**src/rtl/key_input_pkg.sv**
```systemverilog
// ============================================================================
// Module      : key_input_pkg
// Description : Register offsets and bit positions for the key/switch input
//               peripheral.
// Revision    : 1.0 - initial release
// ============================================================================
`default_nettype none

package key_input_pkg;

  localparam logic [1:0] KEY_LEVEL = 2'd0;
  localparam logic [1:0] KEY_EDGE  = 2'd1;
  localparam logic [1:0] KEY_CTRL  = 2'd2;
  localparam logic [1:0] KEY_RSVD  = 2'd3;

  localparam int SW_LSB = 16;

endpackage

`default_nettype wire

```
**src/rtl/key_input_if.sv**
```systemverilog
// ============================================================================
// Module      : key_input_if
// Description : CPU data-bus window of the key/switch input peripheral.
// Revision    : 1.0 - initial release
// ============================================================================
`default_nettype none

interface key_input_if;

  logic [1:0]  Address;
  logic        MemRead;
  logic        MemWrite;
  logic [31:0] Write_data;
  logic [31:0] Read_data;
  logic        irq;

  modport master (
    output Address, MemRead, MemWrite, Write_data,
    input  Read_data, irq
  );

  modport slave (
    input  Address, MemRead, MemWrite, Write_data,
    output Read_data, irq
  );

endinterface

`default_nettype wire

```
**src/rtl/key_input_debounce.sv**
```systemverilog
// ============================================================================
// Module      : key_debounce
// Description : One-bit 2-flop synchroniser followed by a stable-count
//               debouncer.
// Revision    : 1.0 - initial release
// ============================================================================
`default_nettype none

module key_debounce #(
  parameter int unsigned DEB_CYCLES = 500000
) (
  input  wire logic clk,
  input  wire logic reset,
  input  wire logic i_raw,
  output logic      o_deb
);

  localparam int              CW     = (DEB_CYCLES > 1) ? $clog2(DEB_CYCLES) : 1;
  localparam logic [CW-1:0]   C_LAST = CW'(DEB_CYCLES - 1);

  logic          r_meta;
  logic          r_sync;
  logic          r_deb;
  logic [CW-1:0] r_cnt;

  // The counter only runs while the synced input disagrees with the output.
  always_ff @(posedge clk) begin
    if (!reset) begin
      r_meta <= 1'b0;
      r_sync <= 1'b0;
      r_deb  <= 1'b0;
      r_cnt  <= '0;
    end else begin
      r_meta <= i_raw;
      r_sync <= r_meta;
      if (r_sync == r_deb) begin
        r_cnt <= '0;
      end else if (r_cnt == C_LAST) begin
        r_deb <= r_sync;
        r_cnt <= '0;
      end else begin
        r_cnt <= r_cnt + CW'(1);
      end
    end
  end

  assign o_deb = r_deb;

endmodule

`default_nettype wire

```
**src/rtl/key_input.sv**
```systemverilog
// ============================================================================
// Module      : key_input
// Description : Memory-mapped push-button / slide-switch input peripheral with
//               sticky press flags and a maskable interrupt.
// Revision    : 1.0 - initial release
// ============================================================================
`default_nettype none

module key_input
  import key_input_pkg::*;
#(
  parameter int          NKEYS      = 4,
  parameter int          NSW        = 8,
  parameter int unsigned DEB_CYCLES = 500000
) (
  input  wire logic             clk,
  input  wire logic             reset,
  input  wire logic [NKEYS-1:0] keys_raw,
  input  wire logic [NSW-1:0]   sw_raw,
  key_input_if.slave            bus
);

  logic [NKEYS-1:0] w_key_deb;
  logic [NSW-1:0]   w_sw_deb;
  logic [NKEYS-1:0] w_press;
  logic [NKEYS-1:0] w_clr;
  logic             w_wr_ctrl;
  logic [31:0]      w_rd;
  logic             w_unused;

  logic [NKEYS-1:0] r_key_prev;
  logic [NKEYS-1:0] r_edge;
  logic [NKEYS-1:0] r_ie;
  logic             r_irq;

  generate
    for (genvar i = 0; i < NKEYS; i++) begin : g_key
      key_debounce #(.DEB_CYCLES(DEB_CYCLES)) u_deb (
        .clk   (clk),
        .reset (reset),
        .i_raw (keys_raw[i]),
        .o_deb (w_key_deb[i])
      );
    end
    for (genvar j = 0; j < NSW; j++) begin : g_sw
      key_debounce #(.DEB_CYCLES(DEB_CYCLES)) u_deb (
        .clk   (clk),
        .reset (reset),
        .i_raw (sw_raw[j]),
        .o_deb (w_sw_deb[j])
      );
    end
  endgenerate

  assign w_press   = w_key_deb & ~r_key_prev;
  assign w_clr     = (bus.MemWrite && bus.Address == KEY_EDGE) ? bus.Write_data[NKEYS-1:0] : '0;
  assign w_wr_ctrl = bus.MemWrite && (bus.Address == KEY_CTRL);

  // Press is OR-ed after the clear so a same-cycle W1C never drops a press.
  always_ff @(posedge clk) begin
    if (!reset) begin
      r_key_prev <= '0;
      r_edge     <= '0;
      r_ie       <= '0;
      r_irq      <= 1'b0;
    end else begin
      r_key_prev <= w_key_deb;
      r_edge     <= (r_edge & ~w_clr) | w_press;
      if (w_wr_ctrl) begin
        r_ie <= bus.Write_data[NKEYS-1:0];
      end
      r_irq      <= |(r_edge & r_ie);
    end
  end

  always_comb begin
    w_rd = '0;
    if (reset) begin
      case (bus.Address)
        KEY_LEVEL: begin
          w_rd[NKEYS-1:0]     = w_key_deb;
          w_rd[SW_LSB +: NSW] = w_sw_deb;
        end
        KEY_EDGE: w_rd[NKEYS-1:0] = r_edge;
        KEY_CTRL: w_rd[NKEYS-1:0] = r_ie;
        default:  w_rd = '0;
      endcase
    end
  end

  assign bus.Read_data = w_rd;
  assign bus.irq       = r_irq;

  // Loads have no side effects, and store bits above the key field are ignored.
  assign w_unused = ^{bus.MemRead, bus.Write_data};

endmodule

`default_nettype wire

```
**src/flat_wrapper.sv**
```systemverilog
// flat-port wrapper written by rule: the top's interface ports become plain ports
module key_input_flat import key_input_pkg::*;
#(
  parameter int          NKEYS      = 4,
  parameter int          NSW        = 8,
  parameter int unsigned DEB_CYCLES = 500000
)
  (clk, reset, keys_raw, sw_raw, bus_Address, bus_MemRead, bus_MemWrite, bus_Write_data, bus_Read_data, bus_irq);
  key_input_if bus_i ();
  input  wire logic clk;
  input  wire logic reset;
  input  wire logic [NKEYS-1:0] keys_raw;
  input  wire logic [NSW-1:0] sw_raw;
  input wire logic [$bits(bus_i.Address)-1:0] bus_Address;
  input wire logic [$bits(bus_i.MemRead)-1:0] bus_MemRead;
  input wire logic [$bits(bus_i.MemWrite)-1:0] bus_MemWrite;
  input wire logic [$bits(bus_i.Write_data)-1:0] bus_Write_data;
  output wire logic [$bits(bus_i.Read_data)-1:0] bus_Read_data;
  output wire logic [$bits(bus_i.irq)-1:0] bus_irq;
  assign bus_i.Address = bus_Address;
  assign bus_i.MemRead = bus_MemRead;
  assign bus_i.MemWrite = bus_MemWrite;
  assign bus_i.Write_data = bus_Write_data;
  assign bus_Read_data = bus_i.Read_data;
  assign bus_irq = bus_i.irq;
  key_input #(.NKEYS(NKEYS), .NSW(NSW), .DEB_CYCLES(DEB_CYCLES)) u_core (.clk(clk), .reset(reset), .keys_raw(keys_raw), .sw_raw(sw_raw), .bus(bus_i));
endmodule
```
**config.mk**
```make
export PLATFORM = ihp-sg13g2
export DESIGN_NAME = key_input_flat
export DESIGN_NICKNAME = d
export VERILOG_FILES = /design/src/rtl/key_input_pkg.sv /design/src/rtl/key_input_if.sv /design/src/rtl/key_input_debounce.sv /design/src/rtl/key_input.sv /design/src/flat_wrapper.sv
export SDC_FILE = /design/constraint.sdc
export NUM_CORES = 1
export LEC_CHECK = 0
export ABC_AREA = 1
export BUFFER_PORTS_ARGS = -buffer_cell sg13g2_buf_2
export CELL_PAD_IN_SITES_DETAIL_PLACEMENT = 1
export CELL_PAD_IN_SITES_GLOBAL_PLACEMENT = 2
export CORE_MARGIN = 20
export CORE_UTILIZATION = 40
export DETAILED_ROUTE_END_ITERATION = 16
export MAX_ROUTING_LAYER = Metal4
export PLACE_DENSITY_LB_ADDON = 0.1
export SLEW_MARGIN = 10
export SYNTH_ARGS = -nofsm -noshare
export SYNTH_HDL_FRONTEND = slang
export SYNTH_SLANG_ARGS = --single-unit
```
**constraint.sdc**
```tcl
create_clock -name clk -period 2 [get_ports clk]
set_input_delay 0.1 -clock clk [delete_from_list [all_inputs] [get_ports clk]]
set_output_delay 0.1 -clock clk [all_outputs]
set_load 0.03 [all_outputs]
```
======== After elaboration in Yosys (flattened, before gate mapping) ========
Cells that the tools add are included.
cells by class
  add/sub/neg operators ................... 12
  eq/ne operators ......................... 26
  muxes and demuxes ....................... 4
  bitwise gates (word level) .............. 19
  reduce and logical (&&, ||, !) cells .... 28
operators with widths
  cell                                                              count
  19-bit by 1-bit adder with 19-bit output (second input constant)  12
  19-bit == test (second input constant)                            12
  3-bit OR reduction                                                12
  24-bit 2-to-1 mux                                                 1
  2-bit AND reduction                                               12
  1-bit NOT                                                         13
  4-bit bitwise AND                                                 3
  1-bit == test                                                     12
  4-bit one-hot mux with 3 select lines                             1
  8-bit 2-to-1 mux                                                  1
  4-bit NOT                                                         2
  4-bit 2-to-1 mux                                                  1
  4-bit bitwise OR                                                  1
  4-bit OR reduction                                                1
  2-bit by 1-bit == test with 1-bit output (second input constant)  1
  2-bit == test (second input constant)                             1
  1-bit logical AND                                                 2
  2-bit zero test                                                   1
word-level totals
  register bits after elaboration ......... 277

======== Logic depth before layout (Yosys ltp) ========
Gate-level depths: netlist of run 1.
  word-level depth ........................ 6
  gate-level depth with buffers ........... 10

======== Cells and area by module ========
A second synthesis of run 1 with hierarchy kept.
second synthesis, totals
  cells, all modules ...................... 1,513
  area total of the unflattened synthesis .. 23,844.8 um2
modules (own cells, without submodules)
  module                                    times used  cells an instance  area each (um2)  sequential area each (um2)
  key_debounce (u_core.g_key[0].u_deb ...)  11          115                1,845.2          1,077.8
  key_debounce (u_core.g_sw[7].u_deb)       1           115                1,828.9          1,077.8
  key_input                                 1           133                1,718.2          636.9

======== Worst setup path before layout of run 1 ========
No wires, ideal clock.
  path kind ............................... register -> register
  from .................................... register u_core.g_sw[3].u_deb.r_cnt[0]
  to ...................................... register u_core.g_sw[3].u_deb.r_cnt[18]
  setup time .............................. 0.119 ns
  arrival ................................. 1.343 ns
  path slack .............................. 0.538 ns
  stages on the path, launching flop included .. 10
  path buffers ............................ 0
  clock period less this slack ............ 1.462 ns
  path through ............................ dfrbpq_1 -> nand3_1 -> nor3_2 -> nand4_1 -> nor3_2 -> nand4_1 -> nor3_2 -> nand3_1 -> nand2_1 -> nor2b_2
on the way
  cells in the longest elaborated chain, start to end .. 2
RTL lines
  what                                                                                              RTL line                  RTL
  start: declaration                                                                                key_input_debounce.sv:24  logic [CW-1:0] r_cnt;
  start signal: assignment                                                                          key_input_debounce.sv:42  r_cnt <= r_cnt + CW'(1);
  parallel branches: the longest is 2 deep, another holds 19-bit by 1-bit adder with 19-bit output  n/a
Parallel ways; which one is timed is not known.
A chain may end at the register's enable or synchronous reset.

======== Final worst setup path of run 1 ========
  from .................................... register u_core.g_key[1].u_deb.r_cnt[0]
  to ...................................... register u_core.g_key[1].u_deb.r_cnt[18]
on the way
  cells in the longest elaborated chain, start to end .. 2
RTL lines
  what                                                                                              RTL line
  start: declaration                                                                                key_input_debounce.sv:24
  start signal: assignment                                                                          key_input_debounce.sv:42
  parallel branches: the longest is 2 deep, another holds 19-bit by 1-bit adder with 19-bit output  n/a
Parallel ways; which one is timed is not known.

==> impl_metrics.toml, run 1 <==
[status]
outcome = "finished, final reports clean"

[placed_design]
routabilityCongestion = 0.604
numPortBuffers = 33
placed_area_um2 = 25700
dp_hpwl_mm = 27.0

[floorplanning]
initial_core_util_pct = 40.7
die_w_um = 282
core_area_um2 = 57400
die_area_um2 = 79300
io-pin-count = 83
die_h_um = 282
row_count = 63
tap_cells = 0

[worst_setup_path]
required_ns = 2.18
cp.arrival_ns = 1.95
worstPathMaxFanout = 5
crit_type = "reg -> reg"
worst_setup_path_start_kind = "register"
crit_path_end_kind = "register"
worst-r2r-setup-slack_ns = 0.23

[finish]
fin_nets = 1916
final_layout_size_suffix_gt1_share_pct = 8.56
fin_area_um2 = 28000
syn_to_final_growth_pct = 20.0
antenna_cells = 0

[synthesis]
synth_top_area_share_pct = 58.1
synth_area_leaders = "dfrbpq_1, nor2_1, nor3_1, inv_1, nand2_1"
synthTopCellsByCount = "nor2_1, dfrbpq_1, inv_1, nor3_1, nand2_1"
ys_ff_latch = 277
yosysMostFrequentCell = "nor2_1"
synth_top_flop_cell = "dfrbpq_1"
syn_area_um2 = 23300
synthDistinctLibCells = 29
ys_warn_count = 1
synthCells = 1489
yosys.area.top_type = "dfrbpq_1"
postSynthAreaPerCell_um2 = 15.7
synth-seq-area-share_pct = 58.1

[timing]
hold_viol = 0
slew_viol_final = 0
worst_pin_slew_ns = 0.410
setup-violations-final = 0
drv_fanout = 0
rsz0062_at_grt = "no"
finClkSkew_ns = 0.00769
clock.fmax_mhz = 565
min_period_ns = 1.77
post-route-period-util_pct = 88.5
setup_tns_ns = 0
maxSlewHeadroom_pct = 83.6

[global_routing]
grt_pass1_wl_mm = 60.5
track_usage_pct = 8.32
grt_max_degree = 9
antenna_found_initial = 0
grt_pass1_vias = 10700
gr-total-overflow = 0

[clock_network]
cts_tree = "done"
htreeDepth = 3
clock_path_buffers = 3
clockRootBuffer = "buf_8"
numCtsBuffers = 44
cts_sinks = 277
clk_latency_ns = 0.31
clk_pin_slew_ns = 0.03

[power_and_ir_drop]
p_leak_nw = 1780
cellPowerDensity_nw_per_um2 = 452
vdd_ir_drop_max_mv = 16.5

[routing]
firstDrtPassIters = 4
vias_per_cell = 5.12
wl_per_cell_um = 18.9
ant_nets = 0
drtIter0Drc = 239
remaining_drc_errors = 0
drt_wl_total_mm = 35.3
vias = 9578

[flow_run]
maxCapViolCount = 0

[worst_hold_path]
hold_class = "in -> reg"
## worst max-delay path: stages (launching register included)
cell      delay (ns)
dfrbpq_1        0.20
nand3_1         0.15
nor3_2          0.16
nand4_1         0.13
buf_2           0.11
nor3_2          0.14
nand4_1         0.23
nor3_2          0.20
nand2_2         0.11
inv_2           0.06
a21oi_1         0.07
nor2_1          0.07
## timing repair
| action | in CTS | in global routing |
|---|---|---|
| endpoints found under the hold margin | 17 | 0 |
| hold buffers | 16 | 0 |
| gates resized for setup | 0 | 0 |
| setup buffers | 0 | 2 |
| setup endpoints to repair | 0 | 4 |
## worst paths after layout
path | to | startpoint | depth (start not counted)
min reg2reg | u_core.g_sw[4].u_deb.r_sync | u_core.g_sw[4].u_deb.r_meta | 2
max | u_core.g_key[1].u_deb.r_cnt[18] | u_core.g_key[1].u_deb.r_cnt[0] | 11
max reg2reg | u_core.g_key[1].u_deb.r_cnt[18] | u_core.g_key[1].u_deb.r_cnt[0] | 11
min | u_core.r_ie[3] | bus_Write_data[3] | 3
## cell type report
cell class | count | area, um2
sequential | 277 | 13600
inverter | 258 | 1420
timing repair buffer | 88 | 851
clock buffer | 50 | 2050
tie | 297 | 2160
multi-input combinational | 900 | 7960
fill | 3955 | 29400
## routing by layer
| metal | routed length, um | vias up | GRT usage [%] |
|---|---|---|---|
| Metal1 | - | 5457 | - |
| Metal5 | 0 | - | - |
| Metal4 | 168 | 0 | 0 |
| Metal2 | 20600 | 4096 | 15.5 |
| Metal3 | 14500 | 25 | 9.21 |
## kinds of logic after synthesis
group / Yosys count / synth area share [%]
other: 2 / 0.0622
flip-flops: 277 / 58.1
buffers and inverters: 310 / 7.68
AND/OR/NAND/NOR: 816 / 30.7
XOR/XNOR: 3 / 0.187
AO/OA/AOI/OAI: 81 / 3.24
## sequential cells by signal, indices dropped and copies added, names as in the netlist
signal / count
u_core.bus.irq: 1
u_core.r_edge: 4
u_core.g_key.u_deb.o_deb: 4
u_core.g_key.u_deb.r_cnt: 76
u_core.r_key_prev: 4
u_core.g_sw.u_deb.r_cnt: 152
u_core.r_ie: 4
u_core.g_sw.u_deb.r_meta: 8
u_core.g_sw.u_deb.r_sync: 8
u_core.g_sw.u_deb.o_deb: 8
u_core.g_key.u_deb.r_sync: 4
u_core.g_key.u_deb.r_meta: 4
## cell usage in the layout, fill, tap and decap left out, types with 2 or more instances in the layout
cell type      Yosys  final
nor2_1           279    279
dfrbpq_1         277    277
tiehi              1    277
inv_1            252    252
nor3_1           202    202
nand2_1          140    140
nand4_1           50     50
a21oi_1           41     41
buf_16             0     40
nor3_2            39     39
buf_2              0     37
buf_1             52     35
o21ai_1           34     34
nor4_1            26     26
nor2b_1           21     21
tielo              1     20
nand3_1           18     18
dlygate4sd3_1      0     16
nand2_2           10     10
buf_8              0     10
nor2_2             8      8
nor2b_2            7      7
inv_2              6      6
nand2b_1           6      6
and2_1             5      5
a22oi_1            3      3
a221oi_1           2      2
nor4_2             2      2
nand3b_1           2      2
xnor2_1            2      2
## per-stage QoR
stage / std cells / power (W) / hold WS, ns / setup slack, ns / utilization (%)
after floorplan: 1784 / 0.00775 / 0.183 / 0.538 / -
after global placement: 1802 / 0.00779 / 0.246 / 0.265 / 44.7
after detailed placement: 1802 / 0.00779 / 0.247 / 0.220 / 44.7
after CTS: 1868 / 0.0128 / 0.0524 / 0.207 / 48.8
after global routing: 1870 / 0.0130 / 0.0629 / 0.00339 / 48.8
final: 1870 / 0.0127 / 0.0499 / 0.230 / 48.8
## report_power, final
group / internal, W / switching, W
clock network: 0.00326 / 0.00164
registers: 0.00754 / 0.0000125
logic: 0.0000486 / 0.000153
Power figures use the tool's default switching activity.
==> run 2, diff against run 1 <==
--- a/config.mk
+++ b/config.mk
@@ -9,11 +9,13 @@
 export BUFFER_PORTS_ARGS = -buffer_cell sg13g2_buf_2
 export CELL_PAD_IN_SITES_DETAIL_PLACEMENT = 1
 export CELL_PAD_IN_SITES_GLOBAL_PLACEMENT = 2
+export CORE_ASPECT_RATIO = 0.9
 export CORE_MARGIN = 20
 export CORE_UTILIZATION = 40
 export DETAILED_ROUTE_END_ITERATION = 16
 export MAX_ROUTING_LAYER = Metal4
 export PLACE_DENSITY_LB_ADDON = 0.1
+export SETUP_SLACK_MARGIN = 0.02
 export SLEW_MARGIN = 10
 export SYNTH_ARGS = -nofsm -noshare
 export SYNTH_HDL_FRONTEND = slang
==> run 2 against run 1 <==
  * Via count grew 0.33%
  * Clock-buffer cell count is the same
  * Sequential cell count is the same
  * Wire length grew 0.53%
  * Combinational power shrank 2%
  * Clock skew is essentially flat
  * Worst setup slack lost 0.0035 ns
  * Hold slack lost 0.025 ns
  * Critical path type unchanged
  * Largest power group unchanged
==> impl_metrics.toml, run 2 (same netlist as run 1, synthesis figures left out) <==
[status]
outcome = "finished, final reports clean"

[clock_network]
clk_latency_ns = 0.30
cts_sinks = 277
htreeDepth = 3
clockRootBuffer = "buf_8"
cts_tree = "done"
clock_path_buffers = 3
clk_pin_slew_ns = 0.03
numCtsBuffers = 44
cts-resized-gates = 0

[finish]
n_fill_cell = 3900
syn_to_final_growth_pct = 19.8
final_layout_size_suffix_gt1_share_pct = 8.51
final_util_pct = 49.3
reg_top3 = "u_core.g_sw.u_deb.r_cnt: 152 flops, u_core.g_key.u_deb.r_cnt: 76 flops"
top_register = "u_core.g_sw.u_deb.r_cnt"
layout_commonest_cell = "nor2_1"
multi_input_area_um2 = 7960
mostFrequentLayoutCells = "nor2_1, dfrbpq_1, tiehi"
antenna_cells = 0
ff_latch_area_um2 = 13600
fin_nets = 1914
largest_register_ffs = 152

[routing]
metal2_length_mm = 20.2
drtIter0Drc = 289
drt_wl_total_mm = 35.5
metal4_length_um = 152
remaining_drc_errors = 0
vias = 9610
firstDrtPassIters = 4
wl_per_cell_um = 19.0
wl_metal3_mm = 15.2
vias_per_cell = 5.14
ant_nets = 0

[global_routing]
antenna_found_initial = 0
track_usage_pct = 8.21
gr-total-overflow = 0
grt_pass1_wl_mm = 59.9
grt_max_degree = 9
grt_pass1_vias = 10400

[timing]
post-route-period-util_pct = 88.6
setup-violations-final = 0
slew_viol_final = 0
drv_fanout = 0
finClkSkew_ns = 0.00748
setup_tns_ns = 0
min_period_ns = 1.77
worst_pin_slew_ns = 0.438
whs_ns = 0.0248
hold_viol = 0
clock.fmax_mhz = 564
maxSlewHeadroom_pct = 82.5

[power_and_ir_drop]
p_int_w = 0.0108
vdd_ir_drop_max_mv = 14.3
p_comb_share_pct = 1.6
power_frac_seq_pct = 59.7
clockPowerShare_pct = 38.7
p_sw_share_pct = 14.2
cellPowerDensity_nw_per_um2 = 452
p_leak_nw = 1740
switchingPower_w = 0.00180

[worst_setup_path]
cp.arrival_ns = 1.95
worst_setup_path_start_kind = "register"
worstPathMaxFanout = 5
crit_path_end_kind = "register"
required_ns = 2.18
crit_type = "reg -> reg"

[flow_run]
maxCapViolCount = 0

[placed_design]
numPortBuffers = 33
dp_hpwl_mm = 27.0
routabilityCongestion = 0.592

[floorplanning]
die_w_um = 295
io-pin-count = 83
die_h_um = 269
row_count = 59
core_area_um2 = 56700
tap_cells = 0
die_area_um2 = 79300
initial_core_util_pct = 41.1

[worst_hold_path]
hold_class = "in -> reg"
[run 2: cell types whose count changed in the layout (fill, tap and decap cells not counted)]
cell           change
buf_1              +3
dlygate4sd3_1      -4
buf_2              -1
[run 2: worst paths after layout]
path | start | endpoint | slack [ns] | depth (start not counted)
max | u_core.g_sw[6].u_deb.r_cnt[0] | u_core.g_sw[6].u_deb.r_cnt[18] | 0.23 | 10
min | bus_Write_data[0] | u_core.r_ie[0] | 0.02 | 3
max reg2reg | u_core.g_sw[6].u_deb.r_cnt[0] | u_core.g_sw[6].u_deb.r_cnt[18] | 0.23 | 10
min reg2reg | u_core.g_key[1].u_deb.r_meta | u_core.g_key[1].u_deb.r_sync | 0.25 | 2
[run 2: through the flow]
stage / cells / total power (W) / area, um2 / setup WS, ns
final: 1868 / 0.0126 / 27900 / 0.227
after global routing: 1868 / 0.0130 / 27900 / -0.0445
after CTS: 1863 / 0.0128 / 27900 / 0.218
after detailed placement: 1801 / 0.00779 / 25700 / 0.227
after global placement: 1801 / 0.00779 / 25700 / 0.260
after floorplan: 1784 / 0.00775 / 25500 / 0.538
[run 2: repair_timing]
action                                  in CTS  in global routing
endpoints found under the hold margin       12                  0
setup buffers                                0                  5
endpoints found under the setup margin       0                  8
hold buffers                                12                  0
[run 2: layout make-up]
class / count / area share (%)
tie cells: 297 / 7.71
multi-input cells: 900 / 28.5
inverters: 258 / 5.06
repair buffers: 86 / 2.86
flip-flops and latches: 277 / 48.6
clock buffers: 50 / 7.34
[run 2: per-layer routing]
layer	part of all wire (%)	track usage (%)
Metal4	0.43	0
Metal2	57	14.6
Metal5	0	-
Metal3	43	9.67
[run 2: critical path: stages (launching register included)]
cell and delay, ns:
dfrbpq_1 0.20, nand3_1 0.15, nor3_2 0.16, nand4_1 0.21, nor3_2 0.18, nand4_1 0.25
nor3_2 0.22, nand2_2 0.10, inv_2 0.05, a21oi_1 0.06, nor2_1 0.06
[run 2: power by group through the flow]
stage / clock [W] / combinational [W] / sequential [W]
6_report: 0.00489 / 0.000198 / 0.00755
5_1_grt: 0.00521 / 0.000231 / 0.00755
4_1_cts: 0.00501 / 0.000190 / 0.00755
3_5_place_dp: 0 / 0.000176 / 0.00761
3_3_place_gp: 0 / 0.000175 / 0.00761
2_1_floorplan: 0 / 0.000137 / 0.00761
==> run 3, diff against run 2 <==
--- a/config.mk
+++ b/config.mk
@@ -19,4 +19,5 @@
 export SLEW_MARGIN = 10
 export SYNTH_ARGS = -nofsm -noshare
 export SYNTH_HDL_FRONTEND = slang
+export SYNTH_HIERARCHICAL = 1
 export SYNTH_SLANG_ARGS = --single-unit
==> run 3 against run 2 <==
  * Clock power is essentially flat
  * Synthesized cell count grew 1.6%
  * Non-clock buffer count grew 14
  * Area after synthesis grew 2.2%
  * Largest cell class unchanged
  * Largest power group unchanged
  * Critical endpoint is now u_core/g_sw[4].u_deb/r_cnt[18]
==> impl_metrics.toml, run 3 <==
[timing]
rsz0062_at_grt = "no"
min_period_ns = 1.79
setup_tns_ns = 0
setup-violations-final = 0
maxSlewHeadroom_pct = 81.1
slew_viol_final = 0
finClkSkew_ns = 0.00661
worst_pin_slew_ns = 0.474
post-route-period-util_pct = 89.4
drv_fanout = 0
hold_viol = 0
clock.fmax_mhz = 559
whs_ns = 0.0841

[worst_setup_path]
crit_top_cell = "nor3_2"
r2r-start = "u_core/g_sw[4].u_deb/r_cnt[0]"
worstPathMaxFanout = 4
critical-path-max-stage-delay_ns = 0.25
r2r_cells = 9
cp.arrival_ns = 1.97
crit_end = "u_core/g_sw[4].u_deb/r_cnt[18]"
crit_type = "reg -> reg"
worst_setup_path_start_kind = "register"
timing.rr.end = "u_core/g_sw[4].u_deb/r_cnt[18]"
crit_path_end_kind = "register"
cp_slowest_cell = "nand4_1"
worstSetupStartpoint = "u_core/g_sw[4].u_deb/r_cnt[0]"
required_ns = 2.18
path_cells = "nand3_1 -> nor3_2 -> nand4_1 -> nor3_2 -> nand4_1 -> nor3_2 -> nand3_1 -> nand2b_2 -> nor2b_2"
worst-r2r-setup-slack_ns = 0.21

[floorplanning]
die_area_um2 = 80800
io-pin-count = 83
tap_cells = 0
core_area_um2 = 58200
die_w_um = 297
die_h_um = 272
initial_core_util_pct = 40.9
row_count = 60

[worst_hold_path]
hold_depth = 4
hold_class = "in -> reg"

[routing]
ant_nets = 0
remaining_drc_errors = 0
vias_per_cell = 5.06
wl_per_cell_um = 19.0
firstDrtPassIters = 4
drt_wl_total_mm = 36.3
drtIter0Drc = 268
vias = 9665

[finish]
mostFrequentLayoutCells = "dfrbpq_1, tiehi, inv_1"
reg_top3 = "u_core/g_sw.u_deb/r_cnt: 152 flops, u_core/g_key.u_deb/r_cnt: 76 flops"
largest_register_ffs = 152
final_layout_size_suffix_gt1_share_pct = 11.7
n_fill_cell = 4010
antenna_cells = 0
syn_to_final_growth_pct = 20.0
top_register = "u_core/g_sw.u_deb/r_cnt"
fin_nets = 1957

[power_and_ir_drop]
vdd_ir_drop_max_mv = 4.44
cellPowerDensity_nw_per_um2 = 443
p_leak_nw = 1800

[global_routing]
antenna_found_initial = 0
grt_use_metal4_pct = 0
grt_max_degree = 9
gr-total-overflow = 0
grt_pass1_wl_mm = 61.4
grtUsagemetal3_pct = 9.44
grt_pass1_vias = 10700
grtUsagemetal2_pct = 15.2
track_usage_pct = 8.33
gr-max-usage-layer = "Metal2"

[clock_network]
htreeDepth = 3
cts-resized-gates = 0
cts_tree = "done"
numCtsBuffers = 44
clk_latency_ns = 0.31
clockRootBuffer = "buf_8"
cts_sinks = 277
clk_pin_slew_ns = 0.03
clock_path_buffers = 3

[synthesis]
postSynthAreaPerCell_um2 = 15.8
synth_top_flop_cell = "dfrbpq_1"
syn_area_um2 = 23800
synthDistinctLibCells = 26
synthCells = 1513
synthTopCellsByCount = "dfrbpq_1, inv_1, nor2_1, nor3_1, nand2_1"
synth-seq-area-share_pct = 56.9
synth_top_area_share_pct = 56.9
synth_area_leaders = "dfrbpq_1, nor2_1, nor3_1, inv_1, nand2_1"
ys_ff_latch = 277
ys_warn_count = 16
yosysMostFrequentCell = "dfrbpq_1"
yosys.area.top_type = "dfrbpq_1"

[placed_design]
dp_hpwl_mm = 27.7
routabilityCongestion = 0.586
numPortBuffers = 33

[flow_run]
maxCapViolCount = 0

[status]
outcome = "finished, final reports clean"
[run 3: cell count changes after synthesis, moves of 11 or more]
cell and delta:
nand2b_2 +14, buf_1 -20, nor3_1 -11, nand3_1 +15
nor2_2 +25, nor2b_2 +24, o21ai_1 +16, tiehi +12
a21oi_1 -17, nor2_1 -34
[run 3: cell families after synthesis]
family,share of synthesized area (%)
compound gates,2.82
flops,56.9
simple gates,32.8
buf+inv,7.06
other cells,0.426
[run 3: power breakdown]
| part | internal [W] | switching [W] |
|---|---|---|
| Clock | 0.00326 | 0.00164 |
| Combinational | 0.0000580 | 0.000163 |
| Sequential | 0.00754 | 0.0000104 |
[run 3: worst max-delay path: cells and delay by family (launching register included)]
family / cells / cell delay (ns)
simple gates: 9 / 1.47
flops: 1 / 0.20
[run 3: per-stage QoR]
| step | total power [W] | setup slack (ns) | cell area (um2) | util, % | cells |
|---|---|---|---|---|---|
| 2_1_floorplan | 0.00775 | 0.535 | 25900 | - | 1796 |
| 3_3_place_gp | 0.00780 | 0.276 | 26200 | 45.1 | 1838 |
| 3_5_place_dp | 0.00781 | 0.222 | 26200 | 45.1 | 1839 |
| 4_1_cts | 0.0128 | 0.180 | 28600 | 49.0 | 1905 |
| 5_1_grt | 0.0130 | 0.0254 | 28600 | 49.1 | 1911 |
| 6_report | 0.0127 | 0.212 | 28600 | 49.1 | 1911 |
[run 3: how the worst min path moves through the flow]
| stage | startpoint | to | slack (ns) |
|---|---|---|---|
| 6_report | bus_MemWrite | u_core/r_edge[1] | 0.08 |
| 5_1_grt | bus_MemWrite | u_core/r_edge[3] | 0.06 |
| 4_1_cts | bus_MemWrite | u_core/r_edge[1] | 0.05 |
| 3_5_place_dp | u_core/g_sw[5].u_deb/r_meta | u_core/g_sw[5].u_deb/r_sync | 0.25 |
| 3_3_place_gp | u_core/g_sw[2].u_deb/r_meta | u_core/g_sw[2].u_deb/r_sync | 0.25 |
| 2_1_floorplan | reset | u_core/g_key[0].u_deb/r_meta | 0.18 |
[run 3: area by class of cell]
| type | count | area, um2 | area share (%) |
|---|---|---|---|
| clock buffers | 50 | 2050 | 7.17 |
| inverters | 252 | 1390 | 4.86 |
| multi-input cells | 935 | 8490 | 29.7 |
| flip-flops and latches | 277 | 13600 | 47.4 |
| tie cells | 297 | 2160 | 7.53 |
| repair buffers | 100 | 958 | 3.35 |
[run 3: metal layers]
layer | vias to the layer above | routed length (um)
Metal1 | 5549 | -
Metal2 | 4104 | 21300
Metal3 | 12 | 15000
Metal4 | 0 | 34
Metal5 | - | 0
[run 3: what timing repair did]
| item | 4_1_cts | 5_1_grt |
|---|---|---|
| hold buffers | 16 | 0 |
| endpoints found under the hold margin | 16 | 0 |
| setup buffers | 0 | 6 |
| endpoints found under the setup margin | 0 | 6 |
